### src/rtl/hamming_gen.sv
// Emits an N-bit vector with kk = min(count, N) ones placed LSB-first, as CC chunks of M bits.
// Optional macro HAMMING_GEN_XOR_EN XORs each loaded chunk with g_input so that the distance to g equals kk.
module hamming_gen #(
  parameter int N  = 8,
  parameter int CC = 1,
  localparam int M  = N / CC,
  localparam int CW = $clog2(N + 1),
  localparam int IW = $clog2(CC + 1)
) (
  input  logic          clk,
  input  logic          rst,
  input  logic          start,
  input  logic [CW-1:0] count,
  input  logic [M-1:0]  g_input,
  input  logic          o_ready,
  output logic [M-1:0]  o,
  output logic          o_valid,
  output logic          o_last,
  output logic          busy
);

  typedef enum logic {IDLE, RUN} state_t;

  localparam logic [CW-1:0] N_VAL    = CW'(N);
  localparam logic [CW-1:0] M_VAL    = CW'(M);
  localparam logic [IW-1:0] LAST_IDX = IW'(CC - 1);

  state_t        state;
  logic [CW-1:0] rem;
  logic [IW-1:0] idx;

  logic [CW-1:0] kk;
  logic [CW-1:0] step_kk;
  logic [CW-1:0] step_rem;
  logic [M-1:0]  chunk_kk;
  logic [M-1:0]  chunk_rem;
  logic [M-1:0]  g_mask;

  assign kk       = (count > N_VAL) ? N_VAL : count;
  assign step_kk  = (kk > M_VAL) ? M_VAL : kk;
  assign step_rem = (rem > M_VAL) ? M_VAL : rem;

  // Thermometer chunk: bit i is set while more than i ones remain to be placed.
  for (genvar gi = 0; gi < M; gi++) begin : g_chunk
    assign chunk_kk[gi]  = (kk > CW'(gi));
    assign chunk_rem[gi] = (rem > CW'(gi));
  end

`ifdef HAMMING_GEN_XOR_EN
  assign g_mask = g_input;
`else
  logic g_unused;
  assign g_unused = ^g_input;
  assign g_mask   = '0;
`endif

  always_ff @(posedge clk or negedge rst) begin
    if (!rst) begin
      state   <= IDLE;
      o       <= '0;
      o_valid <= 1'b0;
      o_last  <= 1'b0;
      busy    <= 1'b0;
      rem     <= '0;
      idx     <= '0;
    end else begin
      case (state)
        IDLE: begin
          if (start) begin
            o       <= chunk_kk ^ g_mask;
            o_valid <= 1'b1;
            o_last  <= (CC == 1);
            busy    <= 1'b1;
            rem     <= kk - step_kk;
            idx     <= IW'(1);
            state   <= RUN;
          end
        end
        RUN: begin
          // Without o_ready everything holds; start is never queued here.
          if (o_ready) begin
            if (o_last) begin
              o       <= '0;
              o_valid <= 1'b0;
              o_last  <= 1'b0;
              busy    <= 1'b0;
              state   <= IDLE;
            end else begin
              o      <= chunk_rem ^ g_mask;
              rem    <= rem - step_rem;
              o_last <= (idx == LAST_IDX);
              idx    <= idx + IW'(1);
            end
          end
        end
        default: state <= IDLE;
      endcase
    end
  end

endmodule

### config.mk
export PLATFORM = asap7
export DESIGN_NAME = hamming_gen
export DESIGN_NICKNAME = d
export VERILOG_FILES = /design/src/rtl/hamming_gen.sv
export SDC_FILE = /design/constraint.sdc
export NUM_CORES = 1
export LEC_CHECK = 0
export ABC_AREA = 1
export BUFFER_PORTS_ARGS = -buffer_cell BUFx2_ASAP7_75t_R
export CAP_MARGIN = 15
export CELL_PAD_IN_SITES_DETAIL_PLACEMENT = 1
export CELL_PAD_IN_SITES_GLOBAL_PLACEMENT = 2
export CORE_MARGIN = 1
export CORE_UTILIZATION = 30
export CORNER = BC
export DETAILED_ROUTE_END_ITERATION = 8
export PLACE_DENSITY_LB_ADDON = 0.2
export RECOVER_POWER = 25
export SYNTH_ARGS = -nofsm -noshare
export SYNTH_HDL_FRONTEND = slang
export SYNTH_SLANG_ARGS = --single-unit
export TNS_END_PERCENT = 1
### constraint.sdc
# times in ps, capacitances in fF
create_clock -name clk -period 190 [get_ports clk]
set_input_delay 19 -clock clk [delete_from_list [all_inputs] [get_ports clk]]
set_output_delay 19 -clock clk [all_outputs]
set_load 1 [all_outputs]
== After elaboration in Yosys (flattened, before gate mapping) ==
Index checks and enable logic that the tools add are counted.
Storage, ports and cells
  register bits: 16
  input port bits: 16
  output and inout port bits: 11
  word-level logic and storage cells: 62
Cells by class
  $add $sub $neg: 3
  $lt $le $gt $ge: 19
  equality and inequality tests: 4
  multiplexer cells: 25
  bitwise operators: 2
  reductions and logical operators: 3
Operators with widths (number)
  greater-than comparator 4 x 3 -> 1 bit, second input constant: 8
  two-way mux 4 bit: 6
  two-way mux 8 bit: 3
  greater-than comparator 4 x 1 -> 1 bit, second input constant: 4
  greater-than comparator 4 x 2 -> 1 bit, second input constant: 4
  one-hot mux 8 bit (2 select lines): 1
  greater-than comparator 4 bit, second input constant: 3
  two-way mux 1 bit: 10
  inequality test 2 bit, second input constant: 4
  one-hot mux 1 bit (2 select lines): 4
  one-hot mux 4 bit (2 select lines): 1
  subtractor 4 bit: 2
  AND reduction 3 bit: 2
  inverter 1 bit: 2
  AND reduction 2 bit: 1
  adder 1 bit, second input constant: 1

== Depth between registers and ports, before layout ==
Gate-level depths: netlist of the first run.
  word-level depth: 7
  gate-level depth with buffers: 5
  mapped depth without buffers: 5

== Worst setup path after synthesis of the first run ==
OpenSTA, ideal clock, no wires.
  path type: register to register
  start point: register state
  end point: register o[7]
  setup time: 6.4 ps
  data arrival time: 131.8 ps
  data required time: 183.6 ps
  setup slack: 51.8 ps
  stages on the path, launching flop included: 5
  buffers on the path: 0
  period minus slack after synthesis: 138.2 ps
  cells stage by stage: DFFASRHQNx1 -> NAND2x2 -> INVx1 -> NAND2x1 -> OAI21x1
Between the ends
  longest elaborated chain between the ends: 3
  elaborated cells on any way between the ends: 5
  those cells by class: eq/ne (2); mux (1); bitwise (1); reduce/logical (1)
Ends and longest elaborated chain
  start: declaration: RTL line 28  | state_t state;
  start signal: assignment: RTL line 59  | state <= IDLE;
  start signal: assignment: RTL line 76  | state <= RUN;
  start signal: assignment: RTL line 87  | state <= IDLE;
  inverter 1 bit
  inequality test 2 bit (no line)
  AND reduction 2 bit (no line)
  end signal: assignment: RTL line 70  | o <= chunk_kk ^ g_mask;
  end signal: assignment: RTL line 89  | o <= chunk_rem ^ g_mask;
  end: declaration: RTL line 16  | output logic [M-1:0] o,
Parallel ways exist; a longest one is shown, timed or not.
A chain may end at the register's enable or synchronous reset.

== Worst setup path after layout of the first run ==
Ends and elaborated chain as after synthesis.

==> out/qor.csv, run 1 <==
metric;value;unit
# rows;20;
Port Buffers;18;
Max Slew Vio Count;0;
Worst Skew;1.752;ps
CTS buffer count;3;
period utilization;77.58;%
M3 global-route usage;6.850;%
postcts setup bufs;0;
DRT iter0 DRCs;17;
Post-Synthesis Cells;68;
share of cells above drive strength 1;26.73;%
Max Fclk;6784;MHz
CTS tree;built;
placer's final routability congestion estimate;0.4675;
synthesized area per cell;0.1396;um^2
GRT M4 Usage;1.484;%
Final Hold Vio Count;0;
Max FO, Critical Path;9;
Placeable Area;30.03;um^2
vias per cell;4.319;
DRC viols;0;
critical path class;reg2reg;
effective utilization at floorplan;31.60;%
global-route wire length before repair;280;um
final setup vio count;0;
leakage power;5.304;nW
1st-pass router iterations;2;
Pwr Total;0.4625;mW
worst skew pair latency;30;ps
CP cell instances;NAND2x2 > INVx1 > NAND2x1 > OAI21x1;
M2 usage;8.839;%
vias in the first global route;640;
clock root buffer;BUFx2;
relative slew slack;84.44;%
RSZ-0062 raised after global routing;false;
yosys warns;1;
io pins;27;
Avg WL per Cell;1.149;um
Crit-path slowest cell;DFFASRHQNx1;
register area share after synthesis;47.93;%
worst vdd ir;10.62;mV
FF+latch count, synth;12;
Final ANT Viol Nets;0;
area of the die;58.13;um^2
setup tns final;0;ps
Overflow after GRT;0;
Worst Path Arrival;173;ps
Pwr Density;36000;mW/mm^2
Antenna diodes;0;
crit start category;register;
Die H;7.624;um
R2R depth;4;
H-Tree Depth;1;
NumNets Final;118;
CTS max path bufs;2;
pin count of the biggest net entering global routing;13;
grt peak-use layer;M2;
Worst Max-Slew Pin Slew;49.80;ps
max_cap viols;0;
Clock transition at path regs;17;ps
synth unique cells;13;
Die W;7.624;um
Tot GR Track Use;3.894;%
final wirelength;162;um
DR vias;609;
most common cell after layout, fill and taps aside;BUFx2;
Area Growth Syn to Fin;35.32;%
Post-Syn Area;9.492;um^2
Hold Path Class;in2async;
# clock sinks;12;
Req. time, crit path;216;ps
most frequent cells in the layout;BUFx2, INVx1, OAI21x1, DFFASRHQNx1, TIEHIx1;
min Tclk post-route;147.4;ps
max incr delay on CP;62;ps
Worst setup EP type;register;
outcome;complete, no violations;
hpwl dp;139.1;um
## sequential cells by signal (all words and copies together), names as in the netlist
register / count
o: 8
busy: 1
idx: 1
o_last: 1
state: 1
## report_power, final
part | leakage (nW) | internal, mW | total, mW | switching [mW]
logic | 3.69 | 0.0835 | 0.200 | 0.117
registers | 1.34 | 0.148 | 0.185 | 0.0374
clock network | 0.283 | 0.0447 | 0.0770 | 0.0322
total | 5.30 | 0.276 | 0.462 | 0.186
## Yosys cell counts
library cell / count / area share (%)
INVx1: 16 / 7.4
DFFASRHQNx1: 12 / 48
OAI21x1: 12 / 15
NOR2x1: 8 / 7.4
NAND2x1: 6 / 5.5
AOI21x1: 3 / 3.7
NAND2x2: 3 / 4.6
AO21x1: 2 / 1.8
NAND3x1: 2 / 3.4
BUFx2: 1 / 0.77
INVx3: 1 / 0.77
OAI22x1: 1 / 1.5
TIEHIx1: 1 / 0.46
## layer usage
metal  up-vias  share of wire (%)  wire length [um]
M5           0                4.3                 7
M2         319                 44                72
M6           0                  0                 0
M1         259                  -                 -
M3          21                 44                72
M4          10                5.6                 9
M7           -                  0                 0
## logic make-up (layout without fill, tap and decap cells)
family	Yosys count	in the layout	share of synthesized area [%]
buffers and inverters	18	40	8.909
other	1	12	0.4608
and+or+nand+nor	19	19	20.89
DFF	12	12	47.93
AOI/OAI and AO/OA	18	18	21.81
## critical path, delay by kind of cell, from the launching register on
| kind | cells | cell delay (ps) |
|---|---|---|
| DFF | 1 | 62 |
| and+or+nand+nor | 2 | 52 |
| buffers and inverters | 1 | 18 |
| AOI/OAI and AO/OA | 1 | 10 |
## final cells by class
class | count | area (um^2)
clock buffers | 4 | 0.3937
fillers | 213 | 17.19
inverters | 17 | 0.7727
multi-input cells | 37 | 4.053
flip-flops and latches | 12 | 4.549
well taps | 40 | 1.166
tie cells | 12 | 0.5249
repair buffers | 19 | 1.385
## worst paths after layout
kind | start | slack (ps) | to
min reg2reg | o[3] | 38 | o[3]
max | state | 43 | o[7]
max reg2reg | state | 43 | o[7]
min | rst | 0.5 | busy
min in group clk | count[1] | 5 | o[2]
max in group asynchronous | rst | 179 | o[7]
## per-stage QoR
step	hold WS (ps)	instances	worst slack, ps	cell area [um^2]	utilization [%]
after CTS	1.427	141	40.93	12.85	42.77
after global routing	1.467	141	36.68	12.85	42.77
after detailed placement	23.13	136	42.76	12.38	41.21
after floorplan	2.097	79	51.81	9.973	-
final	0.5271	141	42.60	12.85	42.77
after global placement	23.41	136	43.30	12.38	41.21
## what timing repair did
| item | 4_1_cts | 5_1_grt |
|---|---|---|
| hold buffers | 1 | 0 |
| endpoints found under the hold margin | 12 | 0 |
| resized for setup | 0 | 0 |
Note: power is estimated with default switching activity, not from simulation.
==> run 2: changes to the inputs <==
--- a/config.mk
+++ b/config.mk
@@ -5,13 +5,13 @@
 export SDC_FILE = /design/constraint.sdc
 export NUM_CORES = 1
 export LEC_CHECK = 0
-export ABC_AREA = 1
+export ABC_AREA = 0
 export BUFFER_PORTS_ARGS = -buffer_cell BUFx2_ASAP7_75t_R
 export CAP_MARGIN = 15
 export CELL_PAD_IN_SITES_DETAIL_PLACEMENT = 1
 export CELL_PAD_IN_SITES_GLOBAL_PLACEMENT = 2
 export CORE_MARGIN = 1
-export CORE_UTILIZATION = 30
+export CORE_UTILIZATION = 26
 export CORNER = BC
 export DETAILED_ROUTE_END_ITERATION = 8
 export PLACE_DENSITY_LB_ADDON = 0.2
==> constraint.sdc (replaced) <==
# times in ps, capacitances in fF
create_clock -name clk -period 120 [get_ports clk]
set_input_delay 12 -clock clk [delete_from_list [all_inputs] [get_ports clk]]
set_output_delay 12 -clock clk [all_outputs]
set_load 1 [all_outputs]
==> run 2 against run 1 <==
Effect of this change: non-clock buffer count rose by 6; die area rose by 1.7%; global-route usage barely moved; the run now ends with setup timing unresolved.
==> out/qor.csv, run 2 <==
metric;value;unit
Clock transition at path regs;16;ps
min Tclk post-route;131.7;ps
CTS max path bufs;2;
global-route wire length before repair;283;um
Hold Path Class;in2reg;
effective utilization at floorplan;27.74;%
pin count of the biggest net entering global routing;13;
Crit-path slowest cell;DFFASRHQNx1;
leakage power;5.246;nW
critical path launch point;state;
critical path depth;4;
final setup vio count;11;
Reg2Reg Setup Slack;-12;ps
max incr delay on CP;43;ps
fraction of the mapped netlist area in simple logic gates;12.31;%
H-Tree Depth;1;
largest family of logic cells by synthesized area;compound AO/OA/AOI/OAI gates;
synth unique cells;19;
# clock sinks;12;
CTS buffer count;3;
Adder-Cell Fraction of Synth Area;0;%
final hold slack;1.371;ps
most common cell after layout, fill and taps aside;BUFx2;
vias per cell;5.113;
hpwl dp;136.7;um
Layout Cells excl Fill;133;
placer's final routability congestion estimate;0.4667;
XOR/XNOR Fraction of Synth Area;0;%
final setup margin;-11.71;ps
yosys warns;1;
Worst Setup EP;o[0];
clock root buffer;BUFx2;
Worst Max-Slew Pin Slew;40.53;ps
area of the die;59.11;um^2
max_cap viols;0;
Max Slew Vio Count;0;
crit start category;register;
# rows;20;
Tot GR Track Use;3.871;%
relative slew slack;87.33;%
reg2reg start;state;
RSZ-0062 raised after global routing;true;
Max FO, Critical Path;8;
Final Hold Vio Count;0;
Post-Synthesis Cells;56;
Pwr Density;59900;mW/mm^2
Req. time, crit path;137;ps
count leader, synth;INVx1;
failing checks;setup timing;
WL M3;80;um
top cell type's share of synthesized area;54.07;%
Worst Path Arrival;148;ps
Port Buffers;18;
outcome;finished, violations left;
FF+latch count, synth;12;
worst vdd ir;18.86;mV
R2R depth;4;
DRT iter0 DRCs;13;
filler instances;200;
register area share after synthesis;54.07;%
CP cell instances;BUFx6f > NAND2x2 > OA21x2 > AO221x2;
share of cells above drive strength 1;46.24;%
Critical R2R Capture;o[0];
Area Growth Syn to Fin;43.67;%
DR vias;680;
leading area contributor after synthesis;DFFASRHQNx1;
Antenna diodes;0;
Compound-Gate Fraction of Synth Area;23.74;%
setup tns final;-78.94;ps
period utilization;109.8;%
vias in the first global route;648;
most frequent cells in the layout;BUFx2, INVx1, DFFASRHQNx1, TIEHIx1, BUFx3;
critical path class;reg2reg;
register bank with the most flops;o;
Overflow after GRT;0;
top cells by area, synth;DFFASRHQNx1, AO221x2, INVx1;
io pins;27;
M4 routed WL;14;um
synthesized area per cell;0.1502;um^2
1st-pass router iterations;3;
worst skew pair latency;29;ps
M2 Wirelength;74;um
Post-Syn Area;8.413;um^2
Worst Skew;1.498;ps
commonest cells in the synthesized netlist;INVx1, DFFASRHQNx1, AO21x1, AO221x2, OR3x1;
Final ANT Viol Nets;0;
fraction of registers with async set/reset;100.0;%
Worst setup EP type;register;
Largest register FFs;8;
CTS tree;built;
NumNets Final;111;
Post-synth top flop;DFFASRHQNx1;
final wirelength;180;um
Buf/Inv on CP;1;
Cells after DPL;126;
Placeable Area;30.33;um^2
DRC viols;0;
Die H;7.688;um
Avg WL per Cell;1.353;um
CP top delay family;compound AO/OA/AOI/OAI gates;
Max Fclk;7592;MHz
Die W;7.688;um
run 2: how the worst min path moves through the flow:
stage	start	endpoint	slack [ps]	cells after the start
3_5_place_dp	rst	o[0]	16	1
2_1_floorplan	rst	busy	-5	0
6_report	count[3]	o[7]	1	2
5_1_grt	count[3]	o[7]	0.5	2
3_3_place_gp	rst	o[0]	16	1
4_1_cts	count[3]	o[7]	1	2
run 2: report_power, final:
| group | leakage [nW] | switching [mW] | internal (mW) |
|---|---|---|---|
| Sequential | 1.35 | 0.0306 | 0.243 |
| Combinational | 3.76 | 0.159 | 0.209 |
| Clock | 0.130 | 0.0480 | 0.0339 |
run 2: timing repair:
item                       CTS  global route
setup buffers                1             1
hold buffers                 2             0
setup endpoints to repair   11            11
resized for setup            1             0
pin swaps                    4             1
hold endpoints to repair    12             0
run 2: worst reg2reg max path: stages, from the launching register on:
cell	delay, ps
DFFASRHQNx1	43
BUFx6f	18
NAND2x2	10
OA21x2	22
AO221x2	26
run 2: per-stage QoR:
stage               utilization (%)  area (um^2)  power (mW)  worst slack, ps
finish                        39.86        12.09      0.7240           -11.71
global route                  39.86        12.09      0.7512           -15.77
CTS                           39.57        12.00      0.7221           -12.91
detailed placement            38.03        11.53      0.6299           -10.76
global placement              38.03        11.53      0.6268           -10.66
floorplan                         -        8.952      0.5191           -6.622
run 2: cell families (layout without fill, tap and decap cells):
logic type	after synthesis	in the layout
other	1	12
AO/OA/AOI/OAI	17	17
AND/OR/NAND/NOR	11	11
flip-flops	12	12
buffers and inverters	15	41
run 2: final cells by class:
type,instances,area [um^2],area share [%]
Sequential cell,12,4.549,37.64
Multi-Input combinational cell,28,3.091,25.57
Timing Repair Buffer,25,1.968,16.28
Tap cell,40,1.166,9.650
Inverter,13,0.5686,4.704
Tie cell,12,0.5249,4.343
Clock buffer,3,0.2187,1.809
run 2: metal layers:
metal | global-route usage, % | part of all wire (%) | vias up
M4 | 1.625 | 7.8 | 15
M7 | 0 | 0 | -
M2 | 9.044 | 41 | 378
M5 | 2.381 | 6.1 | 0
M3 | 6.283 | 44 | 33
M1 | - | - | 254
M6 | 0 | 0 | 0
==> run 3: changes to the inputs <==
--- a/config.mk
+++ b/config.mk
@@ -5,13 +5,13 @@
 export SDC_FILE = /design/constraint.sdc
 export NUM_CORES = 1
 export LEC_CHECK = 0
-export ABC_AREA = 0
+export ABC_AREA = 1
 export BUFFER_PORTS_ARGS = -buffer_cell BUFx2_ASAP7_75t_R
 export CAP_MARGIN = 15
 export CELL_PAD_IN_SITES_DETAIL_PLACEMENT = 1
 export CELL_PAD_IN_SITES_GLOBAL_PLACEMENT = 2
 export CORE_MARGIN = 1
-export CORE_UTILIZATION = 26
+export CORE_UTILIZATION = 27
 export CORNER = BC
 export DETAILED_ROUTE_END_ITERATION = 8
 export PLACE_DENSITY_LB_ADDON = 0.2
==> run 3 against run 2 <==
Effect of this change: the run still ends with setup timing unresolved; maximum frequency decreased by 6.4%; sequential share of layout area decreased by 4.3 points; combinational power increased by 2%; non-clock buffer count increased by 3; clock power decreased by 3.4%; sequential power increased by 6%; global-route usage about the same; hold slack improved by 2.7 ps; first-iteration DRC count decreased by 92%; highest routed layer unchanged.
==> out/qor.csv, run 3 (synthesized netlist as in run 1, its figures left out) <==
metric;value;unit
outcome;finished, violations left;
failing checks;setup timing;
Area Growth Syn to Fin;43.62;%
final setup margin;-20.65;ps
min Tclk post-route;140.7;ps
Port Buffers;18;
DRC viols;0;
Clk pwr share;10.6;%
Combinational Power Share;50.2;%
R2R depth;4;
Tot GR Track Use;3.890;%
1st-pass router iterations;3;
RSZ-0062 raised after global routing;true;
worst vdd ir;17.12;mV
clock root buffer;BUFx2;
max_cap viols;0;
Worst Skew;1.395;ps
placer's final routability congestion estimate;0.4704;
H-Tree Depth;1;
vias in the first global route;720;
switching share of power;41.11;%
CTS max path bufs;2;
Largest register FFs;8;
area of the die;62.87;um^2
Area after DPL;12.87;um^2
# rows;21;
setup tns final;-168.4;ps
reg2reg start;state;
final hold slack;4.050;ps
pin count of the biggest net entering global routing;13;
Hold Path Class;in2reg;
Critical R2R Capture;idx;
CTS tree;built;
period utilization;117.2;%
most frequent cells in the layout;BUFx2, INVx1, OAI21x1, DFFASRHQNx1, TIEHIx1;
Die H;7.929;um
hold path endpoint;o[3];
Antenna diodes;0;
global-route wire length before repair;295;um
Max FO, Critical Path;8;
Finished Cell Area;13.63;um^2
share of cells above drive strength 1;34.86;%
Int Power;0.4384;mW
Worst Max-Slew Pin Slew;44.33;ps
Max Slew Vio Count;0;
io pins;27;
final setup vio count;13;
effective utilization at floorplan;28.44;%
vias per cell;4.331;
Final Hold Vio Count;0;
most common cell after layout, fill and taps aside;BUFx2;
final wirelength;173;um
Die W;7.929;um
Reg2Reg Setup Slack;-21;ps
Sequential Power Share;39.1;%
switching pwr;0.3061;mW
Final ANT Viol Nets;0;
hpwl dp;147.3;um
HP Start;count[2];
Avg WL per Cell;1.146;um
NumNets Final;127;
critical path class;reg2reg;
Overflow after GRT;0;
Hold Path Stages;3;
# clock sinks;12;
crit start category;register;
relative slew slack;86.15;%
DRT iter0 DRCs;1;
worst skew pair latency;29;ps
Max Fclk;7110;MHz
leakage power;6.098;nW
register bank with the most flops;o;
DR vias;654;
Placeable Area;33.37;um^2
Clock transition at path regs;15;ps
Worst Path Arrival;156;ps
Worst setup EP type;register;
filler instances;228;
Pwr Density;54610;mW/mm^2
CTS buffer count;3;
Req. time, crit path;136;ps
[run 3: power by group through the flow]
stage                     clock network, mW  registers [mW]  logic [mW]
after global routing                 0.0872           0.296       0.396
after detailed placement                  0           0.297       0.357
after global placement                    0           0.296       0.355
final                                0.0791           0.291       0.374
after CTS                            0.0825           0.293       0.380
after floorplan                           0           0.293       0.234
[run 3: worst max path at each step]
stage,start,end,slack (ps),cells after the start
floorplan,state,o[7],-18,4
global placement,state,o[7],-18,4
detailed placement,state,o[7],-20,4
CTS,state,o[5],-22,4
global route,state,idx,-24,4
finish,state,idx,-21,4
[run 3: cell type report]
class | instances | area [um^2] | share of cell area, %
clock buffers | 3 | 0.2187 | 1.604
inverters | 17 | 0.7873 | 5.775
multi-input cells | 37 | 4.170 | 30.59
flip-flops and latches | 12 | 4.549 | 33.37
well taps | 42 | 1.225 | 8.984
tie cells | 12 | 0.5249 | 3.850
repair buffers | 28 | 2.158 | 15.83
[run 3: what timing repair did]
item / in CTS / in global routing
setup endpoints to repair: 13 / 15
endpoints found under the hold margin: 13 / 0
hold buffers: 3 / 0
setup buffers: 2 / 0
cloned: 0 / 0
pin swaps: 2 / 3
resized for setup: 4 / 0
[run 3: worst max-delay path: stages (launching register included)]
cell	delay [ps]
DFFASRHQNx1	59
NAND2x2	31
BUFx3	19
OAI21x1	8
OAI21x1	9
[run 3: routing by layer]
metal,vias up,GRT usage [%],routed length (um)
M5,0,2.000,10
M4,12,2.204,16
M3,26,7.505,78
M2,340,7.516,68
M6,0,0,0
M1,276,-,-
M7,-,0,0
[run 3: per-stage QoR]
step	setup WS [ps]	std cells	total power [mW]	util (%)
6_report	-20.65	151	0.7444	40.85
5_1_grt	-23.68	151	0.7793	40.85
4_1_cts	-22.37	151	0.7550	40.85
3_5_place_dp	-20.11	143	0.6540	38.58
3_3_place_gp	-18.36	143	0.6513	38.58
2_1_floorplan	-18.19	79	0.5267	-
